==> config.mk <==
export PLATFORM = asap7
export DESIGN_NAME = tqv_bus_initiator
export DESIGN_NICKNAME = d
export VERILOG_FILES = /design/src/rtl/tqv_bus_initiator.sv
export SDC_FILE = /design/constraint.sdc
export NUM_CORES = 1
export LEC_CHECK = 0
export BUFFER_PORTS_ARGS = -buffer_cell BUFx2_ASAP7_75t_R
export CAP_MARGIN = 10
export CORE_UTILIZATION = 46
export CORNER = TC
export DETAILED_ROUTE_END_ITERATION = 6
export GPL_ROUTABILITY_DRIVEN = 0
export GPL_TIMING_DRIVEN = 0
export PLACE_DENSITY = 0.76
export RECOVER_POWER = 50
export SYNTH_ARGS = -nofsm -noshare
export SYNTH_HDL_FRONTEND = slang
export SYNTH_SLANG_ARGS = --single-unit
==> constraint.sdc <==
# times in ps, capacitances in fF
create_clock -name clk -period 340 [get_ports clk]
set_input_delay 34 -clock clk [delete_from_list [all_inputs] [get_ports clk]]
set_output_delay 34 -clock clk [all_outputs]
set_load 2 [all_outputs]
==> src/rtl/tqv_bus_initiator.sv <==
// Command/response front end that runs single 8/16/32-bit transfers on the TQV peripheral bus.
// Define TQV_BUS_INIT_READMASK_EN to zero-extend read data to the transfer size.
`timescale 1ns/1ps
module tqv_bus_initiator #(
  parameter int TIMEOUT = 16
) (
  input  logic        clk,
  input  logic        rst_n,
  input  logic        cmd_valid,
  output logic        cmd_ready,
  input  logic        cmd_write,
  input  logic [1:0]  cmd_size,
  input  logic [5:0]  cmd_addr,
  input  logic [31:0] cmd_wdata,
  output logic        rsp_valid,
  input  logic        rsp_ready,
  output logic [31:0] rsp_rdata,
  output logic        rsp_err,
  output logic [5:0]  address,
  output logic [31:0] data_in,
  output logic [1:0]  data_write_n,
  output logic [1:0]  data_read_n,
  input  logic [31:0] data_out,
  input  logic        data_ready,
  input  logic        user_interrupt,
  output logic        irq_rise
);

  typedef enum logic [1:0] {IDLE = 2'd0, BUS = 2'd1, RESP = 2'd2} state_t;

  localparam int CNT_W = (TIMEOUT > 1) ? $clog2(TIMEOUT) : 1;

  state_t           state, state_nxt;
  logic             write_q;
  logic [1:0]       size_q;
  logic [CNT_W-1:0] wait_cnt;
  logic             irq_q;
  logic             accept, rd_done, rd_timeout;
  logic [31:0]      rd_data;

`ifdef TQV_BUS_INIT_READMASK_EN
  function automatic logic [31:0] mask_by_size(input logic [31:0] d, input logic [1:0] sz);
    case (sz)
      2'b00:   return {24'd0, d[7:0]};
      2'b01:   return {16'd0, d[15:0]};
      default: return d;
    endcase
  endfunction

  assign rd_data = mask_by_size(data_out, size_q);
`else
  assign rd_data = data_out;
`endif

  assign accept  = cmd_valid && cmd_ready;
  assign rd_done = (state == BUS) && !write_q && data_ready;
  // data_ready on the final allowed cycle wins over the timeout
  assign rd_timeout = (TIMEOUT != 0) && (state == BUS) && !write_q && !data_ready &&
                      (wait_cnt == CNT_W'(TIMEOUT - 1));

  always_ff @(posedge clk or negedge rst_n) begin
    if (!rst_n) state <= IDLE;
    else        state <= state_nxt;
  end

  always_comb begin
    state_nxt = state;
    case (state)
      IDLE:    if (accept) state_nxt = (cmd_size == 2'b11) ? RESP : BUS;
      BUS:     if (write_q || rd_done || rd_timeout) state_nxt = RESP;
      RESP:    if (rsp_ready) state_nxt = IDLE;
      default: state_nxt = IDLE;
    endcase
  end

  always_comb begin
    cmd_ready    = rst_n && (state == IDLE);
    rsp_valid    = (state == RESP);
    data_write_n = ((state == BUS) &&  write_q) ? size_q : 2'b11;
    data_read_n  = ((state == BUS) && !write_q) ? size_q : 2'b11;
  end

  always_ff @(posedge clk or negedge rst_n) begin
    if (!rst_n) begin
      write_q   <= 1'b0;
      size_q    <= 2'b11;
      address   <= '0;
      data_in   <= '0;
      wait_cnt  <= '0;
      rsp_rdata <= '0;
      rsp_err   <= 1'b0;
    end else begin
      if (accept) begin
        write_q <= cmd_write;
        size_q  <= cmd_size;
        address <= cmd_addr;
        data_in <= cmd_wdata;
        if (cmd_size == 2'b11) begin
          rsp_rdata <= '0;
          rsp_err   <= 1'b1;
        end
      end
      if ((state == BUS) && !write_q) wait_cnt <= wait_cnt + 1'b1;
      else                            wait_cnt <= '0;
      if ((state == BUS) && write_q) begin
        rsp_rdata <= '0;
        rsp_err   <= 1'b0;
      end else if (rd_done) begin
        rsp_rdata <= rd_data;
        rsp_err   <= 1'b0;
      end else if (rd_timeout) begin
        rsp_rdata <= '0;
        rsp_err   <= 1'b1;
      end
    end
  end

  // Interrupt edge detect runs regardless of bus activity
  always_ff @(posedge clk or negedge rst_n) begin
    if (!rst_n) irq_q <= 1'b0;
    else        irq_q <= user_interrupt;
  end

  assign irq_rise = rst_n && user_interrupt && !irq_q;

endmodule

==> asap7_excerpts/config.mk <==
# From asap7/config.mk (excerpt)
# A value set with ?= is a default, which the design's own settings replace.
export DONT_USE_CELLS          = *x1p*_ASAP7* *xp*_ASAP7*
export DONT_USE_CELLS          += SDF* ICG*
export MIN_ROUTING_LAYER       ?= M2
export MIN_CLK_ROUTING_LAYER   ?= M4
export MAX_ROUTING_LAYER       ?= M7
==> asap7_excerpts/tech.lef <==
# From asap7/lef/asap7_tech_1x_201209.lef (excerpt)
LAYER M1
  TYPE ROUTING ;
  DIRECTION VERTICAL ;
  PITCH 0.036 ;
  WIDTH 0.018 ;
END M1
LAYER M2
  TYPE ROUTING ;
  DIRECTION HORIZONTAL ;
  WIDTH 0.018 ;
  PITCH 0.045 0.036 ;
END M2
LAYER M3
  TYPE ROUTING ;
  DIRECTION VERTICAL ;
  PITCH 0.036 ;
  WIDTH 0.018 ;
END M3
LAYER M4
  TYPE ROUTING ;
  DIRECTION HORIZONTAL ;
  PITCH 0.048 ;
  WIDTH 0.024 ;
END M4
LAYER M5
  TYPE ROUTING ;
  DIRECTION VERTICAL ;
  PITCH 0.048 ;
  WIDTH 0.024 ;
END M5
LAYER M6
  TYPE ROUTING ;
  DIRECTION HORIZONTAL ;
  PITCH 0.064 ;
  WIDTH 0.032 ;
END M6
LAYER M7
  TYPE ROUTING ;
  DIRECTION VERTICAL ;
  PITCH 0.064 ;
  WIDTH 0.032 ;
  TYPE ROUTING ;
  DIRECTION VERTICAL ;
END M7
# From asap7/lef/asap7sc7p5t_28_R_1x_220121a.lef (excerpt)
SITE asap7sc7p5t
  CLASS CORE ;
  SIZE 0.054 BY 0.270 ;
END asap7sc7p5t
==> asap7_excerpts/setRC.tcl <==
# From asap7/setRC.tcl (excerpt)
# Resistance in kohm and capacitance in fF, per um of wire. Final timing uses extracted values instead.
set_layer_rc -layer M2 -resistance 4.62311E-02 -capacitance 1.84542E-01
set_layer_rc -layer M3 -resistance 3.63251E-02 -capacitance 1.53955E-01
set_layer_rc -layer M4 -resistance 2.03083E-02 -capacitance 1.89434E-01
set_layer_rc -layer M5 -resistance 1.93005E-02 -capacitance 1.71593E-01
set_layer_rc -layer M6 -resistance 1.18619E-02 -capacitance 1.76146E-01
set_layer_rc -layer M7 -resistance 1.25311E-02 -capacitance 1.47030E-01
set_wire_rc -signal -resistance 3.23151E-02 -capacitance 1.73323E-01
set_wire_rc -clock -resistance 5.13971E-02 -capacitance 1.44549E-01
==> asap7_excerpts/cells.lib <==
/* Parts of the Liberty data used for synthesis and timing (excerpt, values as in the source).
   Cells: for some kinds of gate, the type with the most instances after synthesis (run 1). Some
   cells of the worst setup path after layout (run 1) are included. Delay tables are given for some
   arcs of that path. Further tables are examples, with their first few index points only. Units and
   nominal conditions, the same in each file, are given once. Other cells, attributes and tables are
   omitted. */
/* asap7/lib/NLDM/asap7sc7p5t_AO_RVT_TT_nldm_211120.lib.gz */
library (asap7sc7p5t_AO_RVT_TT_nldm_211120) {
  delay_model : table_lookup;
  capacitive_load_unit (1,ff);
  leakage_power_unit : "1pW";
  time_unit : "1ps";
  voltage_unit : "1V";
  input_threshold_pct_fall : 50;
  input_threshold_pct_rise : 50;
  nom_temperature : 25;
  nom_voltage : 0.7;
  output_threshold_pct_fall : 50;
  output_threshold_pct_rise : 50;
  slew_lower_threshold_pct_fall : 10;
  slew_lower_threshold_pct_rise : 10;
  slew_upper_threshold_pct_fall : 90;
  slew_upper_threshold_pct_rise : 90;
  operating_conditions (PVT_0P7V_25C) {
    process : 1;
    temperature : 25;
    voltage : 0.7;
  }
  cell (AO21x1_ASAP7_75t_R) {
    area : 0.08748;
    leakage_power () {
      value : 121.333;
    }
    pin (Y) {
      direction : output;
      function : "(A1 * A2) + (B)";
    }
    pin (A1) {
      direction : input;
      capacitance : 0.556025;
    }
    pin (A2) {
      direction : input;
      capacitance : 0.57002;
    }
    pin (B) {
      direction : input;
      capacitance : 0.570737;
    }
  }
}
/* asap7/lib/NLDM/asap7sc7p5t_INVBUF_RVT_TT_nldm_220122.lib.gz */
library (asap7sc7p5t_INVBUF_RVT_TT_nldm_211120) {
  lu_table_template (delay_template_7x7_x1) {
    variable_1 : input_net_transition;
    variable_2 : total_output_net_capacitance;
  }
  cell (BUFx2_ASAP7_75t_R) {
    area : 0.0729;
    pin (Y) {
      direction : output;
      function : "A";
      timing () {
        related_pin : "A";
        timing_sense : positive_unate;
        timing_type : combinational;
        cell_fall (delay_template_7x7_x1) {
          index_1 ("5, 10, 20, 40, 80, 160, 320");
          index_2 ("1.44, 2.88, 5.76, 11.52, 23.04, 46.08, 92.16");
          values ( \
            "18.469, 21.5177, 26.7805, 36.4587, 55.2937, 92.8053, 167.651", \
            "20.1543, 23.2247, 28.4881, 38.1668, 57.0363, 94.5265, 169.396", \
            "23.8343, 26.8191, 32.0155, 41.7962, 60.6564, 98.2173, 173.081", \
            "30.2713, 33.4216, 38.7057, 48.4234, 67.1997, 104.667, 179.54", \
            "39.1506, 42.5447, 48.1008, 57.9234, 76.8625, 114.324, 189.127", \
            "51.4428, 55.2048, 61.1634, 71.2342, 90.1515, 127.804, 202.553", \
            "67.8243, 72.1925, 78.8022, 89.4095, 108.375, 145.638, 220.33" \
          );
        }
      }
    }
    pin (A) {
      direction : input;
      capacitance : 0.534279;
    }
  }
  cell (INVx1_ASAP7_75t_R) {
    area : 0.04374;
    leakage_power () {
      value : 51.1588;
    }
    pin (Y) {
      direction : output;
      function : "!A";
    }
    pin (A) {
      direction : input;
      capacitance : 0.619928;
    }
  }
}
/* asap7/lib/NLDM/asap7sc7p5t_SEQ_RVT_TT_nldm_220123.lib */
library (asap7sc7p5t_SEQ_RVT_TT_nldm_220123) {
  power_lut_template (passive_power_template_7x1) {
    variable_1 : input_transition_time;
  }
  cell (DFFASRHQNx1_ASAP7_75t_R) {
    area : 0.37908;
    leakage_power () {
      value : 288.555;
    }
    pin (QN) {
      direction : output;
      function : "IQN";
    }
    pin (CLK) {
      direction : input;
      capacitance : 0.462899;
      internal_power () {
        when : "(!D * !RESETN * !SETN * !QN)";
        rise_power (passive_power_template_7x1) {
          index_1 ("5, 10");
          values ( \
            "0.267014, 0.264108" \
          );
        }
      }
    }
    pin (D) {
      direction : input;
      capacitance : 0.561679;
    }
    pin (RESETN) {
      direction : input;
      capacitance : 0.73979;
    }
    pin (SETN) {
      direction : input;
      capacitance : 1.07945;
    }
    ff (IQN,IQNN) {
      clear : "!SETN";
      clocked_on : "CLK";
      next_state : "!D";
      preset : "!RESETN";
    }
  }
}
/* asap7/lib/NLDM/asap7sc7p5t_SIMPLE_RVT_TT_nldm_211120.lib.gz */
library (asap7sc7p5t_SIMPLE_RVT_TT_nldm_211120) {
  lu_table_template (delay_template_7x7_x1) {
    variable_1 : input_net_transition;
    variable_2 : total_output_net_capacitance;
  }
  power_lut_template (power_template_7x7_x1) {
    variable_1 : input_transition_time;
    variable_2 : total_output_net_capacitance;
  }
  cell (AND2x2_ASAP7_75t_R) {
    area : 0.08748;
    leakage_power () {
      value : 149.786;
    }
    pin (Y) {
      direction : output;
      function : "(A * B)";
      internal_power () {
        related_pin : "B";
        rise_power (power_template_7x7_x1) {
          index_1 ("5, 10, 20");
          index_2 ("1.44, 2.88");
          values ( \
            "0.175097, 0.183024", \
            "0.171715, 0.179555", \
            "0.165623, 0.170173" \
          );
        }
      }
    }
    pin (A) {
      direction : input;
      capacitance : 0.483326;
    }
    pin (B) {
      direction : input;
      capacitance : 0.526322;
    }
  }
  cell (AND3x1_ASAP7_75t_R) {
    area : 0.08748;
    pin (Y) {
      direction : output;
      function : "(A * B * C)";
      timing () {
        related_pin : "C";
        timing_sense : positive_unate;
        timing_type : combinational;
        cell_rise (delay_template_7x7_x1) {
          index_1 ("5, 10, 20, 40, 80, 160, 320");
          index_2 ("0.72, 1.44, 2.88, 5.76, 11.52, 23.04, 46.08");
          values ( \
            "23.3016, 27.0503, 33.5195, 45.324, 68.1895, 113.614, 204.341", \
            "24.2844, 28.0267, 34.4878, 46.3021, 69.1707, 114.61, 205.326", \
            "26.0358, 29.7683, 36.2138, 48.0218, 70.8849, 116.319, 207.043", \
            "28.9377, 32.7618, 39.3041, 51.1692, 74.0579, 119.489, 210.214", \
            "33.3822, 37.2865, 43.9505, 56.0574, 79.0223, 124.483, 215.224", \
            "39.6781, 43.7865, 50.6245, 62.7533, 85.8418, 131.498, 222.377", \
            "48.1156, 52.6303, 59.9047, 72.4038, 95.6326, 141.312, 232.267" \
          );
        }
      }
    }
    pin (A) {
      direction : input;
      capacitance : 0.589755;
    }
    pin (B) {
      direction : input;
      capacitance : 0.553015;
    }
    pin (C) {
      direction : input;
      capacitance : 0.55229;
    }
  }
  cell (NAND2x1_ASAP7_75t_R) {
    area : 0.08748;
    pin (Y) {
      direction : output;
      function : "(!A) + (!B)";
      timing () {
        related_pin : "B";
        timing_sense : negative_unate;
        timing_type : combinational;
        cell_fall (delay_template_7x7_x1) {
          index_1 ("5, 10, 20, 40, 80, 160, 320");
          index_2 ("0.72, 1.44, 2.88, 5.76, 11.52, 23.04, 46.08");
          values ( \
            "6.5223, 8.65977, 12.8212, 21.0656, 37.5115, 70.413, 136.198", \
            "8.14373, 10.2745, 14.4145, 22.6994, 39.1016, 72.107, 137.834", \
            "10.2158, 13.1088, 17.7457, 25.9856, 42.3784, 75.3163, 141.036", \
            "12.9037, 16.8992, 23.1671, 32.7547, 49.335, 82.1571, 147.899", \
            "15.9811, 21.3879, 30.0204, 43.0511, 62.8081, 95.4389, 161.352", \
            "19.2702, 26.6206, 38.4652, 56.308, 82.4591, 122.475, 188.335", \
            "21.6028, 31.7518, 47.6553, 72.2157, 108.6, 161.703, 241.635" \
          );
        }
      }
    }
    pin (A) {
      direction : input;
      capacitance : 0.990183;
    }
    pin (B) {
      direction : input;
      capacitance : 0.990331;
    }
  }
}
Word-level counts from Yosys, hierarchy flattened

Index checks and enable logic that the tools add are counted.

Mux-type cells: 18
Reductions and logical operators: 19
Add/subtract/negate cells: 1
Equal/unequal tests: 7

Operator list:

| cell                                                   | number |
|---|---|
| 2-to-1 mux 32 bit                                      | 5 |
| 2-to-1 mux 2 bit                                       | 6 |
| logical AND 1 bit                                      | 9 |
| nonzero test 4 bit                                     | 2 |
| case mux 2 bit (3 select lines)                        | 1 |
| 2-to-1 mux 1 bit                                       | 5 |
| adder 4 x 1 -> 4 bit (second input constant)           | 1 |
| == test 2 bit (second input constant)                  | 2 |
| == test 4 bit (second input constant)                  | 1 |
| 2-to-1 mux 4 bit                                       | 1 |
| inequality test 2 bit (second input constant)          | 2 |
| zero test 1 bit                                        | 3 |
| AND reduction 3 bit                                    | 1 |
| == test 2 x 1 -> 1 bit (second input constant)         | 1 |
| zero test 2 bit                                        | 1 |
| logical OR 1 bit                                       | 2 |
| inequality test 2 x 1 -> 1 bit (second input constant) | 1 |
| AND reduction 2 bit                                    | 1 |

Output and inout port bits: 78
Flip-flop bits (word level): 81
Word-level logic and storage cells: 54
Input bits: 79

Longest topological paths before layout

Gate-level depths: netlist (run 1).

Depth after elaboration: 7
Gate-level depth with buffers: 7
Mapped depth without buffers: 4

Worst setup path after synthesis (run 1)

Ideal clock, no wire load.

Path type: register -> register
Start: register wait_cnt[0]
End: register state[1]
Cell stages (with the launch flop): 6
Period minus slack after synthesis: 262.8 ps
Buffers on the path: 1
Library setup time: 27.3 ps
Setup slack: 77.2 ps
Data required time: 312.7 ps
Arrival time: 235.5 ps
Cells stage by stage: DFFASRHQNx1 > OR4x1 > OR5x1 > OA21x2 > BUFx6f > NAND3x1

Cells in the longest elaborated chain, start to end: 5

RTL lines:

| item                                   | RTL line | source |
|---|---|---|
| from (decl)                            | 36       | `logic [CNT_W-1:0] wait_cnt;` |
| from (signal assigned)                 | 103      | `if ((state == BUS) && !write_q) wait_cnt <= wait_cnt + 1'b1;` |
| == test 4 bit                          | 59       | `(wait_cnt == CNT_W'(TIMEOUT - 1));` |
| logical AND 1 bit                      | 58       | `assign rd_timeout = (TIMEOUT != 0) && (state == BUS) && !write_q && !data_ready &&` |
| logical OR 1 bit                       | 70       | `BUS: if (write_q \|\| rd_done \|\| rd_timeout) state_nxt = RESP;` |
| inequality test 2 bit (no source line) | --       |  |
| AND reduction 3 bit (no source line)   | --       |  |
| to (signal assigned)                   | 63       | `else state <= state_nxt;` |
| to (decl)                              | 33       | `state_t state, state_nxt;` |

Every way passes these cells.
A chain may end at the register's enable or synchronous reset.

Final worst setup path (run 1)

Start: register state[0]
End: output port data_read_n[1]

Cells in the longest elaborated chain, start to end: 3

RTL lines:

| item                   | RTL line | source |
|---|---|---|
| == test 2 x 1 -> 1 bit | 80       | `data_read_n = ((state == BUS) && !write_q) ? size_q : 2'b11;` |
| logical AND 1 bit      | 80       |  |
| 2-to-1 mux 2 bit       | 80       |  |
| to (decl)              | 22       | `output logic [1:0] data_read_n,` |

Every way passes these cells.

Cells and area after synthesis (run 1), for the excerpt's cell types

Cells by type:

| cell type                     | number | area of all instances (um^2) |
|---|---|---|
| DFFASRHQNx1                   | 81     | 30.705 |
| INVx1                         | 75     | 3.280 |
| AND2x2                        | 42     | 3.674 |
| AO21x1                        | 41     | 3.587 |
| BUFx2                         | 15     | 1.094 |
| AND3x1                        | 7      | 0.612 |
| NAND2x1                       | 7      | 0.612 |
| types not in the excerpt (15) | 54     | 6.094 |
| all cells                     | 322    | 49.659 |

Slew, load and delay along the final worst setup path (run 1)

Extracted parasitics: loads include the wires, and delays are computed at the effective capacitance, not at the whole load.

Path type: register -> output
Clock arrival at the launching flip-flop: 62.8 ps

Arc by arc:

| cell type   | timing arc | edge in and out | input wire delay (ps) | slew at the input (ps) | output load (fF) | cell delay (ps) | output arrival (ps) |
|---|---|---|---|---|---|---|---|
| DFFASRHQNx1 | CLK -> QN  | rise -> fall    | 0.0                   | 34.2                   | 4.06             | 81.6            | 144.4 |
| INVx1       | A -> Y     | fall -> rise    | 0.4                   | 47.7                   | 2.99             | 30.7            | 175.6 |
| AND3x1      | C -> Y     | rise -> rise    | 0.1                   | 37.0                   | 6.37             | 52.5            | 228.2 |
| NAND2x1     | B -> Y     | rise -> fall    | 1.4                   | 63.2                   | 0.68             | 14.4            | 244.0 |
| BUFx2       | A -> Y     | fall -> fall    | 0.1                   | 17.6                   | 2.15             | 24.3            | 268.4 |

Arrival time: 268.7 ps
Data required time: 306.0 ps
Setup slack: 37.3 ps

==> impl_metrics.yaml, run 1 <==
finish:
  fin_util_pct: 73.3
  final_common_cell: "BUFx2"
  ff_latch_area_um2: 30.7
  fill_cells: 519
  diodes: 0
  fin_nets: 766
  area_growth_pct: 56.1
  drive_above_1_share_pct: 51.5
  multiInputGateArea_um2: 14.0
  final_cell_mix: "BUFx2, DFFASRHQNx1, TIEHIx1"
pwr:
  pwr-share-seq_pct: 39.2
  clkPwrFrac_pct: 15.2
  cellInternalPower_uw: 778
  peakVddDrop_mv: 5.94
  p_per_area_nw_per_um2: 15400
  p_leak_uw: 0.0558
  netSwitchingPower_uw: 415
  p_sw_share_pct: 34.8
  power_uw: 1190
  p_comb_share_pct: 45.6
synthesis:
  synth_xor_area_share_pct: 0.323
  yosysSeqAreaShare_pct: 61.8
  syn_inst: 322
  yosys.area.top_type: "DFFASRHQNx1"
  synthAdderAreaFrac_pct: 0
  synth_comb_area_leader: "compound AO/OA/AOI/OAI gates"
  synth_top_area_share_pct: 61.8
  synthSimpleGateAreaFrac_pct: 11.7
  ys_ff_latch: 81
  syn_area_um2: 49.7
  synth-compound-area-share_pct: 16.1
  postSynthAreaPerCell_um2: 0.154
  synth_area_leaders: "DFFASRHQNx1, AO32x1, AND2x2"
  ys_types: 22
  ys_warn_count: 1
timing:
  max_slew_margin_pct: 68.1
  fmax_ghz: 3.30
  finalClockSkew_ps: 5.50
  period_needed_ps: 303
  holdWs_ps: 5.65
  fin_ws_ps: 37.3
  hold_violations: 0
  period_share_pct: 89.0
  drv_slew: 0
  rsz0062_at_grt: "no"
  worst-slew-pin-transition_ps: 102
  fin_setup_tns_ps: 0
  setup_viol: 0
die:
  core_um2: 106
  io_pins: 157
  dieHeight_um: 12.4
  rows: 38
  chipWidth_um: 12.4
  initial_core_util_pct: 46.9
  die_area_um2: 154
placement:
  portBuffers: 156
  pre_cts_ws_ps: -4.78
  dp_hpwl_um: 869
routing:
  drc_errors: 0
  route.vias.total: 4372
  dr.pass1.iters: 3
  route.m4.wl_um: 199
  drt.antenna.violating_nets: 0
  route.m3.wl_um: 599
  top_layer: "M5"
  wl_per_cell_um: 1.66
  wl_mm: 1.27
  first_iter_violations: 106
  wl_m2_um: 414
  post_drt_via_cell_ratio: 5.70
critical_path:
  start_kind: "register"
  critPathKind: "reg -> out"
  cp-end-kind: "output port"
  worstPathMaxFanout: 8
  crit_required_ps: 306
  cp.arrival_ps: 269
global_routing:
  first_global_vias: 4370
  grtUsageTotal_pct: 10.2
  gr-total-overflow: 0
  grt_max_degree: 45
  grt_pass1_wl_mm: 2.01
clocking:
  post_cts.repair.setup_buffers: 0
  clockRootBuffer: "BUFx2"
  clkTransAtPathRegs_ps: 36
  cts.htree.levels: 3
  clk_latency_ps: 64
  cts_tree: "done"
  numCtsBuffers: 9
  clockBufferDepth: 2
  cts_num_sinks: 81
hold_path:
  min_path_type: "in -> async"
flow_run:
  drv_cap: 0
status:
  status: "completed"
## synthesized netlist by cell type
| master | count |
|---|---|
| AO21x1 | 41 |
| DFFASRHQNx1 | 81 |
| OA21x2 | 3 |
| INVx2 | 1 |
| NOR2x1 | 2 |
| OR5x1 | 1 |
| AO32x1 | 33 |
| INVx1 | 75 |
| OR3x1 | 2 |
| AND4x1 | 1 |
| AND2x2 | 42 |
| OAI21x1 | 2 |
| TIEHIx1 | 1 |
| OR4x1 | 1 |
| BUFx2 | 15 |
| BUFx3 | 1 |
| XOR2x2 | 1 |
| NAND3x1 | 1 |
| OR2x2 | 1 |
| AND3x1 | 7 |
| NAND2x1 | 7 |
| BUFx6f | 3 |
## cells by family (layout without fill, tap and decap cells)
kind of cell           count (synthesis)  in the layout
XOR/XNOR                               1              1
AO/OA/AOI/OAI                         79             79
flip-flops                            81             81
other                                  1             81
buffers and inverters                 95            384
AND/OR/NAND/NOR                       65             65
## registers in the layout (all words and copies together), names as in the netlist
name / count
state: 2
size_q: 2
rsp_err: 1
rsp_rdata: 32
data_in: 32
irq_q: 1
write_q: 1
address: 6
wait_cnt: 4
## metrics by stage
step                      std cells  cell area [µm²]
after floorplan                 402             53.2
after global placement          634             66.7
after detailed placement        635             67.2
after CTS                       763             77.2
after global routing            767             77.5
final                           767             77.5
## power groups by stage
| stage | logic [µW] | registers [µW] | clock network (µW) |
|---|---|---|---|
| after floorplan | 329 | 471 | 0 |
| after global placement | 509 | 475 | 0 |
| after global routing | 571 | 473 | 193 |
| final | 544 | 468 | 181 |
| after CTS | 540 | 468 | 184 |
| after detailed placement | 516 | 477 | 0 |
## worst paths after layout
path / start / endpoint / slack, ps / cells after the start
worst max-delay path: state[0] / data_read_n[1] / 37 / 4
worst min-delay path: rst_n / address[5] / 6 / 3
worst max register to register: wait_cnt[0] / rsp_rdata[4] / 57 / 5
worst min register to register: data_in[15] / data_in[15] / 67 / 2
max in group asynchronous: rst_n / size_q[1] / 228 / 4
min in group clk: data_ready / state[0] / 14 / 4
## timing repair
action,in CTS,in global routing
gates resized for setup,0,0
hold endpoints to repair,116,4
hold buffers,113,4
## worst max-delay path, stage by stage, from the launching register on
cell and delay (ps):
DFFASRHQNx1 82, INVx1 31, AND3x1 53, NAND2x1 14, BUFx2 24
## layer usage
layer  vias to the layer above  global-route usage, %
M1                        1683                      -
M2                        2252                   20.8
M3                         367                   20.8
M4                          70                   5.16
M5                           0                   3.70
M6                           0                      0
M7                           -                      0
## area by class of cell
class | instances | area share, %
flip-flops and latches | 81 | 39.6
repair buffers | 274 | 26.3
multi-input cells | 145 | 18.0
tie cells | 81 | 4.57
inverters | 76 | 4.31
well taps | 76 | 2.86
clock buffers | 15 | 2.31
plain buffers | 19 | 2.09
No activity file was read; power rests on OpenSTA's default activity.
==> run 2: changes to the inputs <==
- CORE_UTILIZATION: 46 -> 34
- PLACE_DENSITY: 0.76 -> unset
==> impl_metrics.yaml, run 2 (synthesis results as in run 1) <==
status:
  status: "completed"
timing:
  setup_viol: 0
  worst-slew-pin-transition_ps: 71.0
  drv_slew: 0
  period_needed_ps: 298
  period_share_pct: 87.7
  fmax_ghz: 3.35
  fin_ws_ps: 41.9
  finalClockSkew_ps: 4.17
  max_slew_margin_pct: 77.8
  rsz0062_at_grt: "no"
  hold_violations: 0
clocking:
  clk_latency_ps: 63
  clockBufferDepth: 2
  cts_num_sinks: 81
  numCtsBuffers: 9
  cts_hold_buf: 41
  clkTransAtPathRegs_ps: 23
  clockRootBuffer: "BUFx4"
  cts_tree: "done"
  cts.htree.levels: 3
  post_cts.repair.setup_buffers: 0
  cts_resized: 0
routing:
  drc_errors: 0
  dr.pass1.iters: 4
  route.vias.total: 4029
  route.m4.wl_um: 195
  wl_m2_um: 440
  top_layer: "M5"
  wl_mm: 1.17
  wl_per_cell_um: 1.66
  route.m3.wl_um: 482
  first_iter_violations: 172
  drt.antenna.violating_nets: 0
  post_drt_via_cell_ratio: 5.70
die:
  initial_core_util_pct: 34.7
  dieHeight_um: 14.1
  rows: 44
  core_um2: 143
  io_pins: 157
  die_area_um2: 198
  chipWidth_um: 14.1
pwr:
  clkPwrFrac_pct: 14.0
  cellInternalPower_uw: 754
  p_leak_uw: 0.0511
  netSwitchingPower_uw: 400
  p_sw_share_pct: 34.7
  pwr-share-seq_pct: 40.5
  p_per_area_nw_per_um2: 15900
  power_uw: 1150
  p_comb_share_pct: 45.5
  peakVddDrop_mv: 3.03
finish:
  final_common_cell: "BUFx2"
  fin_nets: 695
  reg_top3: "data_in (32), rsp_rdata (32), address (6)"
  final_cell_area_um2: 72.7
  final_cell_mix: "BUFx2, DFFASRHQNx1, TIEHIx1"
  diodes: 0
  drive_above_1_share_pct: 45.9
  area_growth_pct: 46.5
global_routing:
  first_global_vias: 3880
  gr-total-overflow: 0
  grt_max_degree: 44
  grt_pass1_wl_mm: 1.85
  grtUsageTotal_pct: 7.42
critical_path:
  cp-end-kind: "output port"
  cp.arrival_ps: 264
  cp_num_buf_inv: 2
  critPathKind: "reg -> out"
  crit_required_ps: 306
  worstPathMaxFanout: 8
  crit_family: "flip-flops"
  cpPeakStageDelay_ps: 78
  start_kind: "register"
  critical_path.cell_chain: "INVx1 > AND3x1 > NAND2x1 > BUFx2"
  slowest_stage: "DFFASRHQNx1"
placement:
  pre_cts_ws_ps: 62.8
  portBuffers: 156
  dp_hpwl_um: 898
  dpl_cell_area_um2: 68.0
hold_path:
  min_path_type: "in -> reg"
flow_run:
  drv_cap: 0
## run 2: layout make-up
class                   instances  area [µm²]
plain buffers                  19        1.62
clock buffers                  14        1.49
fillers                       751        70.3
inverters                      76        3.34
multi-input cells             145        14.0
flip-flops and latches         81        30.7
well taps                      88        2.57
tie cells                      81        3.54
repair buffers                203        15.5
## run 2: tightest hold or removal path, stage by stage
cell and delay (ps):
BUFx2 15, AND2x2 18, AO21x1 17
## run 2: routing by layer
layer	vias to the layer above	track usage, %
M4	58	4.63
M6	0	0
M1	1540	-
M2	2118	16.5
M5	0	3.19
M7	-	0
M3	313	12.7
## run 2: metrics by stage
step | util [%] | instances | hold WS [ps] | setup TNS, ps
final | 50.8 | 707 | 4.33 | 0
after detailed placement | 47.5 | 648 | 41.0 | 0
after floorplan | - | 402 | 7.33 | 0
after global routing | 50.8 | 707 | 0.129 | 0
after global placement | 46.9 | 646 | 40.8 | -5515
after CTS | 50.7 | 703 | 1.85 | 0
## run 2: worst paths after layout
path,slack [ps],to,depth (start not counted),start
max,42,data_read_n[1],4,state[0]
min,4,data_in[5],3,cmd_wdata[5]
max reg2reg,56,rsp_rdata[17],5,wait_cnt[0]
min reg2reg,69,address[2],2,address[2]
max in group asynchronous,247,data_in[20],5,rst_n
min in group asynchronous,16,rsp_rdata[17],4,rst_n
## run 2: power by group through the flow
stage	Clock (µW)	Sequential, µW	Combinational (µW)
after floorplan	0	471	329
after global placement	0	476	514
after detailed placement	0	476	520
after CTS	166	468	530
after global routing	175	474	556
final	161	468	525
==> run 3: changes to the inputs <==
- clock period: 340 -> 300 ps (I/O delays scaled with it)
==> impl_metrics.yaml, run 3 (synthesis results as in run 1) <==
status:
  status: "completed"
critical_path:
  cp.arrival_ps: 255
  worst_r2r_endpoint: "rsp_rdata[29]"
  cpPeakStageDelay_ps: 77
  critical_path.cell_chain: "INVx1 > AND3x2 > NAND2x1 > BUFx2"
  r2r_slack_ps: 15
  start_kind: "register"
  slowest_stage: "DFFASRHQNx1"
  r2r_cells: 5
  cp-end-kind: "output port"
  critPathKind: "reg -> out"
  rr_startpoint: "wait_cnt[0]"
  worstPathMaxFanout: 8
  crit_required_ps: 270
finish:
  area_growth_pct: 56.0
  reg_top3: "data_in (32), rsp_rdata (32), address (6)"
  multiInputGateArea_um2: 14.0
  fin_nets: 760
  final_cell_area_um2: 77.5
  finalNonFillerCells: 772
  ff_latch_area_um2: 30.7
  drive_above_1_share_pct: 51.2
  fill_cells: 727
  final_cell_mix: "BUFx2, DFFASRHQNx1, TIEHIx1"
  diodes: 0
  final_common_cell: "BUFx2"
placement:
  pre_cts_ws_ps: 22.8
  dpl_cell_area_um2: 68.0
  dp_hpwl_um: 898
  portBuffers: 156
  dp.cells: 648
clocking:
  cts_tree: "done"
  clk_latency_ps: 64
  clkTransAtPathRegs_ps: 23
  clockRootBuffer: "BUFx4"
  cts_num_sinks: 81
  post_cts.repair.setup_buffers: 0
  numCtsBuffers: 9
  clockBufferDepth: 2
  cts.htree.levels: 3
timing:
  fmax_ghz: 3.51
  setup_viol: 0
  finalClockSkew_ps: 4.41
  period_needed_ps: 285
  rsz0062_at_grt: "no"
  worst-slew-pin-transition_ps: 64.2
  hold_violations: 0
  holdWs_ps: 2.14
  max_slew_margin_pct: 79.9
  fin_ws_ps: 15.3
  drv_slew: 0
  period_share_pct: 94.9
  fin_setup_tns_ps: 0
routing:
  dr.pass1.iters: 4
  post_drt_via_cell_ratio: 5.60
  drc_errors: 0
  route.m3.wl_um: 526
  route.vias.total: 4322
  wl_mm: 1.24
  top_layer: "M5"
  wl_m2_um: 462
  first_iter_violations: 179
  drt.antenna.violating_nets: 0
  wl_per_cell_um: 1.60
  route.m4.wl_um: 192
die:
  core_um2: 143
  rows: 44
  io_pins: 157
  dieHeight_um: 14.1
  die_area_um2: 198
  initial_core_util_pct: 34.7
  chipWidth_um: 14.1
global_routing:
  first_global_vias: 4183
  grt_max_degree: 44
  grt_pass1_wl_mm: 1.96
  grtUsageTotal_pct: 7.81
  gr-total-overflow: 0
hold_path:
  min_path_type: "in -> reg"
  min_from: "cmd_wdata[29]"
  holdPathEnd: "data_in[29]"
  hold_depth: 3
pwr:
  peakVddDrop_mv: 3.46
  p_leak_uw: 0.0556
  p_per_area_nw_per_um2: 17100
flow_run:
  drv_cap: 0
[run 3: final cells by class]
type | instances | area share (%)
sequential | 81 | 39.6
tap | 88 | 3.31
clock buffer | 14 | 1.92
multi-input combinational | 145 | 18.0
timing repair buffer | 268 | 26.2
inverter | 76 | 4.31
buffer | 19 | 2.09
tie | 81 | 4.57
[run 3: report_power, final]
part / switching (µW) / leakage [µW] / internal, µW
Combinational: 315 / 0.0408 / 296
Clock: 96.3 / 0.00176 / 85.8
Sequential: 47.2 / 0.0131 / 483
Total: 459 / 0.0556 / 866
[run 3: layer usage]
| metal | up-vias | GRT usage, % |
|---|---|---|
| M7 | - | 0 |
| M6 | 0 | 0 |
| M5 | 0 | 3.10 |
| M4 | 66 | 4.03 |
| M3 | 321 | 13.9 |
| M2 | 2265 | 17.8 |
| M1 | 1670 | - |
[run 3: worst max path at each step]
stage	start	endpoint	depth (start not counted)
floorplan	wait_cnt[0]	state[1]	5
global placement	rst_n	state[1]	7
detailed placement	wait_cnt[0]	state[1]	5
CTS	state[0]	data_read_n[1]	4
global route	state[0]	data_read_n[1]	4
finish	state[0]	data_read_n[0]	4
[run 3: critical path, delay by kind of cell (launching register included)]
family / cells / cell delay [ps]
DFF: 1 / 77
and+or+nand+nor: 2 / 58
buffers and inverters: 2 / 54
[run 3: metrics by stage]
| step | power [µW] | utilization, % |
|---|---|---|
| after global routing | 1380 | 54.2 |
| after detailed placement | 1130 | 47.5 |
| after global placement | 1120 | 46.9 |
| after floorplan | 907 | - |
| final | 1320 | 54.2 |
| after CTS | 1330 | 54.0 |
[run 3: repair_timing]
item / 4_1_cts / 5_1_grt
hold buffers: 106 / 4
setup endpoints to repair: 0 / 2
gates resized for setup: 0 / 1
endpoints found under the hold margin: 113 / 4
